==> config.mk <==
export PLATFORM = asap7
export DESIGN_NAME = mod_n_countdown_timer
export DESIGN_NICKNAME = d
export VERILOG_FILES = /design/src/rtl/mod_n_pkg.sv /design/src/rtl/mod_n_digit.sv /design/src/rtl/mod_n_countdown_timer.sv
export SDC_FILE = /design/constraint.sdc
export NUM_CORES = 1
export LEC_CHECK = 0
export BUFFER_PORTS_ARGS = -buffer_cell BUFx2_ASAP7_75t_R
export CAP_MARGIN = 5
export CELL_PAD_IN_SITES_DETAIL_PLACEMENT = 1
export CELL_PAD_IN_SITES_GLOBAL_PLACEMENT = 1
export CORE_MARGIN = 1
export CORE_UTILIZATION = 46
export CORNER = WC
export CTS_CLUSTER_SIZE = 28
export DETAILED_ROUTE_END_ITERATION = 6
export GPL_TIMING_DRIVEN = 0
export PLACE_DENSITY = 0.95
export SYNTH_ARGS = -nofsm -noshare
export SYNTH_HDL_FRONTEND = slang
export SYNTH_SLANG_ARGS = --single-unit
==> constraint.sdc <==
# times in ps, capacitances in fF
create_clock -name clk -period 1130 [get_ports clk]
set_input_delay 113 -clock clk [delete_from_list [all_inputs] [get_ports clk]]
set_output_delay 113 -clock clk [all_outputs]
set_load 0.5 [all_outputs]
==> src/rtl/mod_n_pkg.sv <==
// Shared types, default geometry and helpers for the modulo-N countdown timer.
package mod_n_pkg;

    localparam int unsigned N_DEF      = 10;
    localparam int unsigned WIDTH_DEF  = 4;
    localparam int unsigned DIGITS_DEF = 2;
    localparam int unsigned TOTAL_W    = DIGITS_DEF * WIDTH_DEF;

    typedef enum logic [1:0] {
        IDLE  = 2'd0,
        RUN   = 2'd1,
        PAUSE = 2'd2,
        DONE  = 2'd3
    } tmr_state_t;

    // Limit a loaded digit to the largest legal value of a radix-n digit.
    function automatic int unsigned clamp_digit(input int unsigned d, input int unsigned n);
        return (d >= n) ? (n - 1) : d;
    endfunction

endpackage

==> src/rtl/mod_n_digit.sv <==
// One modulo-N down-counting digit.
//  clk, reset     : clock, synchronous active-high reset
//  ld, ld_val     : parallel load (has priority over dec)
//  dec            : borrow in; decrement this digit
//  val            : registered digit value
//  borrow_out     : dec arriving while the digit is 0 (it wraps to N-1)
module mod_n_digit #(
    parameter int unsigned N     = 10,
    parameter int unsigned WIDTH = 4
) (
    input  logic             clk,
    input  logic             reset,
    input  logic             ld,
    input  logic [WIDTH-1:0] ld_val,
    input  logic             dec,
    output logic [WIDTH-1:0] val,
    output logic             borrow_out
);

    always_ff @(posedge clk) begin
        if (reset) begin
            val <= '0;
        end else if (ld) begin
            val <= ld_val;
        end else if (dec) begin
            val <= (val == '0) ? WIDTH'(N - 1) : val - WIDTH'(1);
        end
    end

    assign borrow_out = dec & (val == '0);

endmodule

==> src/rtl/mod_n_countdown_timer.sv <==
// Multi-digit modulo-N countdown timer with pause, done pulse and optional auto-reload.
//  clk, reset : clock, synchronous active-high reset
//  en         : rate strobe from the prescaler
//  load       : capture load_val (digits clamped to N-1) into count and reload
//  load_val   : start value, digit 0 in LSBs
//  start      : begin / resume counting
//  pause      : freeze counting while in RUN
//  count      : current value, digit 0 in LSBs
//  busy       : high in RUN or PAUSE
//  done       : one-cycle pulse in the cycle count becomes 0
module mod_n_countdown_timer
    import mod_n_pkg::*;
#(
    parameter int unsigned N           = N_DEF,
    parameter int unsigned WIDTH       = WIDTH_DEF,
    parameter int unsigned DIGITS      = DIGITS_DEF,
    parameter bit          AUTO_RELOAD = 1'b0
) (
    input  logic                    clk,
    input  logic                    reset,
    input  logic                    en,
    input  logic                    load,
    input  logic [DIGITS*WIDTH-1:0] load_val,
    input  logic                    start,
    input  logic                    pause,
    output logic [DIGITS*WIDTH-1:0] count,
    output logic                    busy,
    output logic                    done
);

    localparam int unsigned TW = DIGITS * WIDTH;

    tmr_state_t    state;
    logic [TW-1:0] reload;
    logic [TW-1:0] load_clamped;
    logic [TW-1:0] digit_ld_val;
    logic [DIGITS:0] dec_chain;
    logic          dec_en;
    logic          underflow;
    logic          restart;
    logic          digit_ld;
    logic          count_zero;
    logic          count_one;

    // Per-digit clamp of the load value.
    always_comb begin
        load_clamped = '0;
        for (int i = 0; i < int'(DIGITS); i++) begin
            load_clamped[i*WIDTH +: WIDTH] =
                WIDTH'(clamp_digit(32'(load_val[i*WIDTH +: WIDTH]), N));
        end
    end

    assign count_zero = (count == '0);
    assign count_one  = (count == TW'(1));

    // A decrement step happens only in RUN on a strobe not overridden by load/pause.
    assign dec_en    = (state == RUN) & en & ~load & ~pause;
    assign dec_chain[0] = dec_en;
    // A borrow out of the top digit means the count was already 0: reload point.
    assign underflow = dec_chain[DIGITS];
    assign restart   = (state == DONE) & start & ~load & (reload != '0);

    assign digit_ld     = load | restart | (AUTO_RELOAD & underflow);
    assign digit_ld_val = load ? load_clamped : reload;

    for (genvar g = 0; g < int'(DIGITS); g++) begin : g_digit
        mod_n_digit #(
            .N     (N),
            .WIDTH (WIDTH)
        ) u_digit (
            .clk        (clk),
            .reset      (reset),
            .ld         (digit_ld),
            .ld_val     (digit_ld_val[g*WIDTH +: WIDTH]),
            .dec        (dec_chain[g]),
            .val        (count[g*WIDTH +: WIDTH]),
            .borrow_out (dec_chain[g+1])
        );
    end

    // Control FSM, reload register and registered busy/done.
    always_ff @(posedge clk) begin
        if (reset) begin
            state  <= IDLE;
            reload <= '0;
            busy   <= 1'b0;
            done   <= 1'b0;
        end else begin
            done <= 1'b0;
            if (load) begin
                state  <= IDLE;
                reload <= load_clamped;
                busy   <= 1'b0;
            end else begin
                case (state)
                    IDLE: begin
                        if (start && !count_zero) begin
                            state <= RUN;
                            busy  <= 1'b1;
                        end
                    end
                    RUN: begin
                        if (pause) begin
                            state <= PAUSE;
                        end else if (en && count_one) begin
                            done <= 1'b1;
                            if (!AUTO_RELOAD) begin
                                state <= DONE;
                                busy  <= 1'b0;
                            end
                        end
                    end
                    PAUSE: begin
                        if (!pause && start) begin
                            state <= RUN;
                        end
                    end
                    DONE: begin
                        if (restart) begin
                            state <= RUN;
                            busy  <= 1'b1;
                        end
                    end
                    default: begin
                        state <= IDLE;
                        busy  <= 1'b0;
                    end
                endcase
            end
        end
    end

endmodule

After elaboration in Yosys (flattened, before gate mapping)
Cells that the tools add are included.
{ "word_totals": {"regBits": 20, "inputBits": 14, "out_inout_bits": 10} }
{ "classes": {"add_sub_neg": 2, "magnitude_cmp": 2, "n_eq_ne": 10, "mux": 21, "bitwise_logic": 11, "n_reduce_logical": 17} }
{ "op_table": {"columns": ["op", "count"], "rows": [
  ["2-to-1 mux 4 bit", 8],
  ["2-to-1 mux 2 bit", 5],
  ["== test 8 x 1 -> 1 bit, second input constant", 1],
  ["greater-or-equal comparator 4 bit, second input constant", 2],
  ["zero test 4 bit", 2],
  ["zero test 8 bit", 1],
  ["2-to-1 mux 8 bit", 1],
  ["!= test 2 bit, second input constant", 4],
  ["case mux 2 bit (4 select lines)", 1],
  ["nonzero test 8 bit", 1],
  ["subtractor 4 x 1 -> 4 bit, second input constant", 2],
  ["bitwise AND 1 bit", 7],
  ["2-to-1 mux 1 bit", 5],
  ["AND reduction 5 bit", 1],
  ["== test 2 bit, second input constant", 2],
  ["AND reduction 4 bit", 1],
  ["nonzero test 2 bit", 2],
  ["OR reduction 4 bit", 1],
  ["logical AND 1 bit", 3],
  ["!= test 3 x 2 -> 1 bit, second input constant", 1],
  ["inverter 1 bit", 3],
  ["case mux 1 bit (3 select lines)", 1],
  ["nonzero test 3 bit", 1],
  ["== test 2 x 1 -> 1 bit, second input constant", 1],
  ["other kinds (5)", 6]
]} }

Depth between registers and ports, before layout
Gate-level depths: netlist (run 1).
{ "depth": {"word_depth": 7, "mapped_depth": 7, "mapped_depth_nobuf": 5} }

By module
Synthesis (run 1) repeated with hierarchy kept, for this count alone.
{ "unflattened": {"hier_cells": 148, "area_unflattened_um2": 17.700} }
{ "modules_own_cells": {"columns": ["module", "n_inst", "cells_per_inst", "area_each_um2", "seq_area_each_um2"], "rows": [
  ["mod_n_countdown_timer", 1, 84, 10.177, 3.499],
  ["mod_n_digit", 2, 32, 3.762, 1.166]
]} }

Worst setup path before layout (run 1)
OpenSTA, ideal clock, no wires.
{ "synth_timing": {"path_type": "input port to flip-flop", "from": "in en", "to": "reg g_digit[1].u_digit.val[2]", "setup_time_ps": 26.9, "arrival_ps": 359.0, "t_required_ps": 1103.1, "path_slack_ps": 744.2, "stages": 6, "cell_sequence": "AND5x1 > AND3x2 > AND3x4 > AND2x4 > OA211x2 > BUFx6f"} }
{ "synth_via": {"elab_chain_cells": 5} }
{ "synth_lines": {"columns": ["element", "line", "text"], "rows": [
  ["start: declaration", "mod_n_countdown_timer.sv:21", "input logic en,"],
  ["bitwise AND 1 bit (3 in a row)", "mod_n_countdown_timer.sv:58", "assign dec_en = (state == RUN) & en & ~load & ~pause;"],
  ["bitwise AND 1 bit", "mod_n_digit.sv:30", "assign borrow_out = dec & (val == '0);"],
  ["nonzero test 2 bit (no line)", null, null],
  ["end signal: assignment", "mod_n_digit.sv:24", "val <= ld_val;"],
  ["end signal: assignment", "mod_n_digit.sv:26", "val <= (val == '0) ? WIDTH'(N - 1) : val - WIDTH'(1);"],
  ["end: declaration", "mod_n_digit.sv:16", "output logic [WIDTH-1:0] val,"]
]} }
No other way between the ends.
A chain may end at the register's enable or synchronous reset.

Worst setup path after layout (run 1)
{ "layout_timing": {"from": "reg g_digit[0].u_digit.val[1]", "to": "reg g_digit[1].u_digit.val[2]"} }
{ "layout_via": {"elab_chain_cells": 3} }
{ "layout_lines": {"columns": ["element", "line"], "rows": [
  ["start: declaration", "mod_n_digit.sv:16"],
  ["start signal: assignment", "mod_n_digit.sv:24"],
  ["start signal: assignment", "mod_n_digit.sv:26"],
  ["zero test 4 bit", "mod_n_digit.sv:30"],
  ["bitwise AND 1 bit", "mod_n_digit.sv:30"],
  ["nonzero test 2 bit (no line)", null]
]} }
No other way between the ends.

==> out/metrics.csv, run 1 <==
metric,value,unit
placed wire-length estimate,273,um
Layout area overhead,18.6,%
port buffer count,21,
Die Area,65.0,um^2
final antenna-violating net count,0,
wire per inst,1.60,um
die height,8.06,um
Synth Net Count,152,
WL final,332,um
RSZ-0062 raised after global routing,false,
Clock transition at path regs,53,ps
routed via count,1247,
cts bufs inserted,3,
core region area,35.6,um^2
Final Cycle Share,36.0,%
Hold Crit Start,reset,
post_cts resized,0,
Power Dens Cells,1810,nW/um^2
"Seq/Total Area, Yosys",34.5,%
initial DRC count,20,
Peak VDD IR,0.631,mV
Critical R2R Launch,g_digit[0].u_digit.val[1],
Die X,8.06,um
Fin. Hold Viols,0,
Max Buffers Root-to-Sink,2,
CTS Root Cell,BUFx2,
GRT overflow,0,
first-pass GRT wire length,559,um
most frequent cells in the layout,"BUFx2, INVx1, DFFHQNx1",
async set-reset flop share out of synthesis,0,%
worst slew pin tran,95.0,ps
maxcap violations,0,
DRC violations left,0,
average cell area after synthesis,0.122,um^2
Max Slew Vio Count,0,
fmax,2.46,GHz
minimum clock period,406,ps
routability cong.,0.488,
worst skew pair latency,69,ps
Critical Path Fanout Max,7,
clk sinks,20,
"most common cell after layout, fill and taps aside",BUFx2,
leakage,232,nW
diode count,0,
"area leader, netlist",DFFHQNx1,
CTS tree,built,
number of detailed-route iterations in the first pass,2,
Max-slew headroom,70.3,%
CP cell instances,AND5x1 -> AND3x2 -> AND3x4 -> AND2x4 -> OA211x2 -> BUFx6f,
row cnt,22,
I/O pin total,24,
worst path required time,1183,ps
Main synth FF type,DFFHQNx1,
top cell type's share of synthesized area,34.5,%
largest net degree at the start of global routing,12,
crit path from,g_digit[0].u_digit.val[1],
Final nets,178,
critical path class,reg -> reg,
Area contributors post-synth,"DFFHQNx1, OA211x2, INVx1",
Ys Warns,1,
# Post-CTS Setup Buffers,0,
CTS Hold Bufs,0,
Initial Util,47.5,%
TNS Setup,0,ps
Gate Count Post-Synth,138,
endpoints failing setup,0,
Critical Path Source Type,flop,
vias in the first global route,1321,
Yosys cell types,27,
min-delay worst type,in -> reg,
CP Capture Type,flop,
flop and latch count out of synthesis,20,
status,"complete, no violations",
"Arr. time, crit path",459,ps
critical path's slowest cell,DFFHQNx1,
share of cells above drive strength 1,40.5,%
cell area after synthesis,16.9,um^2
Via-to-Cell Ratio,6.02,
htree depth,1,
Total Routing Usage GR,6.68,%
Setup Skew,6.34,ps
final hold slack,59.3,ps
Max stage delay on crit path,120,ps
[through the flow]
stage               cells  util (%)  power [mW]  instance area, um^2  setup WS [ps]
detailed placement    203      55.4      0.0285                 19.7            705
finish                207      56.3      0.0363                 20.0            724
CTS                   207      56.3      0.0365                 20.0            722
global route          207      56.3      0.0375                 20.0            717
floorplan             138         -      0.0264                 16.9            744
global placement      203      55.4      0.0283                 19.7            709
[area by class of cell]
cell class	count	area (um^2)
Multi-Input combinational cell	86	9.05
Buffer	11	1.09
Inverter	21	0.919
Timing Repair Buffer	21	1.53
Clock buffer	4	0.335
Tap cell	44	1.28
Fill cell	276	15.6
Sequential cell	20	5.83
[report_power, final]
group | total [mW] | switching (mW) | internal [mW] | leakage, nW
clock network | 0.00846 | 0.00507 | 0.00339 | 4.71
logic | 0.00893 | 0.00381 | 0.00495 | 172
registers | 0.0189 | 0.00122 | 0.0176 | 55.6
total | 0.0363 | 0.0101 | 0.0260 | 232
[worst max-delay path, delay by kind of cell (launching register included)]
family,cells,cell delay (ps)
and+or+nand+nor,4,209
DFF,1,120
AOI/OAI and AO/OA,1,38
buffers and inverters,1,23
[synth_stat cells, types with 2 or more instances]
cell	number
INVx1	21
DFFHQNx1	20
NAND2x1	10
AND4x1	8
NOR2x1	8
OA211x2	8
OA21x2	8
AND3x1	7
AO21x1	7
AOI21x1	6
OR3x1	6
BUFx2	5
XNOR2x2	4
AND2x2	3
BUFx6f	3
BUFx3	2
OA22x2	2
[final timing paths]
kind                            slack [ps]  cells after the start                   endpoint
worst max-delay path                   724                      6  g_digit[1].u_digit.val[2]
worst max register to register         724                      6  g_digit[1].u_digit.val[2]
worst min register to register         106                      2                  reload[5]
worst min-delay path                    59                      2  g_digit[0].u_digit.val[2]
[cells by family after synthesis]
family	count (synthesis)	share of synthesized area, %
AND/OR/NAND/NOR	48	27.3
AO/OA/AOI/OAI	34	22.5
buffers and inverters	32	11.9
XOR/XNOR	4	3.80
flip-flops	20	34.5
[flip-flops by register name, summed over array words and instances (netlist names)]
register             flops
busy                     1
reload                   8
state                    2
done                     1
g_digit.u_digit.val      8
[per-layer routing]
layer / track usage [%] / vias up / routed length [um] / part of all wire, %
M3: 15.0 / 48 / 178 / 54
M2: 12.2 / 672 / 119 / 36
M6: 0 / 0 / 0 / 0
M7: 0 / - / 0 / 0
M5: 3.04 / 0 / 13 / 3.9
M4: 2.08 / 14 / 20 / 6.0
M1: - / 513 / - / -
No activity file was read; power rests on OpenSTA's default activity.
==> run 2: changes to the inputs <==
- ABC_AREA: not set -> 1
- CORE_UTILIZATION: 46 -> 43
- PLACE_DENSITY: 0.95 -> 0.9
- clock period: 1130 -> 390 ps (I/O delays scaled with it)
==> out/metrics.csv, run 2 <==
metric,value,unit
crit-path most repeated cell,NAND2x1,
GRT overflow,0,
WL M4,20,um
most frequent cell after synthesis,INVx1,
initial DRC count,17,
Die X,8.77,um
Clock transition at path regs,56,ps
CP Capture Type,flop,
Final Cycle Share,94.9,%
CTS tree,built,
Peak VDD IR,1.17,mV
Area contributors post-synth,"DFFHQNx1, NAND2x1, NOR2x1",
Yosys cell types,29,
Top Registers,"g_digit.u_digit.val: 8 flops, reload: 8 flops, state: 2 flops",
routability cong.,0.479,
maxcap violations,0,
Max-slew headroom,72.2,%
fmax,2.70,GHz
worst path required time,439,ps
post-synthesis compound-gate area fraction,21.0,%
WP buf/inv,2,
number of detailed-route iterations in the first pass,2,
vias in the first global route,1449,
WL final,356,um
Main synth FF type,DFFHQNx1,
Max Slew Vio Count,0,
cell area after synthesis,19.7,um^2
top cell type's share of synthesized area,29.6,%
Ys Warns,1,
cts bufs inserted,3,
largest net degree at the start of global routing,12,
Via-to-Cell Ratio,5.43,
leakage,259,nW
endpoints failing setup,0,
Hold Crit Start,reset,
worst reg2reg path endpoint,g_digit[1].u_digit.val[1],
routed via count,1364,
wire per inst,1.42,um
final antenna-violating net count,0,
Simple-Gate Fraction of Synth Area,37.5,%
combinational power share,30.3,%
final hold slack,4.75,ps
wl on M2,140,um
DRC violations left,0,
post_cts resized,0,
Fill cells,351,
Critical Path Fanout Max,6,
Setup Skew,5.95,ps
Synth Net Count,186,
M3 Wirelength,182,um
Adder-Cell Fraction of Synth Area,0,%
Critical Path Source Type,flop,
worst skew pair latency,70,ps
most frequent cells in the layout,"BUFx2, INVx1, NAND2x1",
average cell area after synthesis,0.115,um^2
Layout area overhead,19.2,%
Reg2Reg Depth,8,
row cnt,24,
post-synthesis xor/xnor area fraction,2.44,%
"most common cell after layout, fill and taps aside",BUFx2,
async set-reset flop share out of synthesis,0,%
status,"complete, no violations",
CTS Root Cell,BUFx2,
flop and latch count out of synthesis,20,
diode count,0,
Flop pwr share,47.6,%
Net Sw Power,0.0373,mW
Critical R2R Launch,state[1],
critical path's top delay family,simple AND/OR/NAND/NOR gates,
minimum clock period,370,ps
Gate Count Post-Synth,172,
Internal Power,0.0754,mW
Max Buffers Root-to-Sink,2,
clk sinks,20,
I/O pin total,24,
"area leader, netlist",DFFHQNx1,
first-pass GRT wire length,609,um
Fin. Hold Viols,0,
Synth top cells by count,"INVx1, NAND2x1, NOR2x1, DFFHQNx1, AOI21x1",
critical path's slowest cell,DFFHQNx1,
RSZ-0062 raised after global routing,false,
core region area,43.4,um^2
placed wire-length estimate,297,um
htree depth,1,
final worst slack,19.9,ps
Total Routing Usage GR,6.19,%
pre-CTS setup slack,-27.6,ps
Hold Path Sink,g_digit[1].u_digit.val[1],
Reg2Reg Setup Slack,20,ps
"Seq/Total Area, Yosys",29.6,%
share of cells above drive strength 1,30.5,%
Initial Util,45.4,%
CP cell instances,INVx2 -> NOR2x2 -> AND3x4 -> NAND2x1 -> NAND2x1 -> INVx2 -> NAND2x1 -> AOI21x1,
"Arr. time, crit path",419,ps
sw frac,33.1,%
critical path class,reg -> reg,
min-delay worst type,in -> reg,
Die Area,76.9,um^2
die height,8.77,um
Final nets,218,
worst hold path depth,2,
Max stage delay on crit path,98,ps
largest family of logic cells by synthesized area,simple AND/OR/NAND/NOR gates,
Power Dens Cells,4810,nW/um^2
TNS Setup,0,ps
port buffer count,21,
Clock Power Share,22.2,%
worst slew pin tran,89.0,ps
==> run 2: kinds of logic after synthesis <==
logic type,Yosys count
AO/OA/AOI/OAI,36
XOR/XNOR,3
buffers and inverters,37
flip-flops,20
AND/OR/NAND/NOR,76
==> run 2: repair_timing <==
action | 4_1_cts | 5_1_grt
endpoints found under the hold margin | 0 | 1
setup buffers | 5 | 0
endpoints found under the setup margin | 8 | 0
hold buffers | 0 | 1
==> run 2: worst max path at each step <==
stage | start | cells past startpoint | endpoint
2_1_floorplan | state[0] | 6 | g_digit[0].u_digit.val[3]
3_3_place_gp | state[0] | 7 | g_digit[1].u_digit.val[2]
3_5_place_dp | state[0] | 6 | g_digit[0].u_digit.val[3]
4_1_cts | state[0] | 7 | g_digit[1].u_digit.val[1]
5_1_grt | state[0] | 7 | g_digit[1].u_digit.val[3]
6_report | state[1] | 8 | g_digit[1].u_digit.val[1]
==> run 2: area by class of cell <==
type                            instances  area (um^2)  area share (%)
Sequential cell                        20         5.83            24.8
Clock buffer                            4        0.335            1.43
Inverter                               34         1.57            6.70
Multi-Input combinational cell        115         12.0            51.1
Timing Repair Buffer                   27         2.06            8.75
Buffer                                  3        0.292            1.24
Tap cell                               48         1.40            5.96
==> run 2: worst reg2reg max path, stage by stage (launching register included) <==
cell and delay (ps):
DFFHQNx1 98, INVx2 29, NOR2x2 32, AND3x4 55, NAND2x1 42, NAND2x1 33, INVx2 25, NAND2x1 19
AOI21x1 17
==> run 2: power by group through the flow <==
stage	sequential [mW]	combinational (mW)	clock (mW)
floorplan	0.0556	0.0269	0
global placement	0.0558	0.0329	0
detailed placement	0.0559	0.0333	0
CTS	0.0538	0.0343	0.0254
global route	0.0540	0.0363	0.0267
finish	0.0537	0.0342	0.0251
==> run 2: layer usage <==
layer | vias to the layer above | track usage, % | part of all wire [%]
M2 | 716 | 12.2 | 39
M1 | 598 | - | -
M5 | 0 | 2.08 | 3.9
M3 | 35 | 13.4 | 51
M7 | - | 0 | 0
M6 | 0 | 0 | 0
M4 | 15 | 2.14 | 5.6
==> run 2: metrics by stage <==
stage	util [%]	power [mW]	std cells	cell area [um^2]
after floorplan	-	0.0825	172	19.7
after global placement	52.2	0.0887	241	22.6
after detailed placement	52.2	0.0892	241	22.6
after CTS	54.0	0.114	250	23.4
after global routing	54.1	0.117	251	23.5
final	54.1	0.113	251	23.5
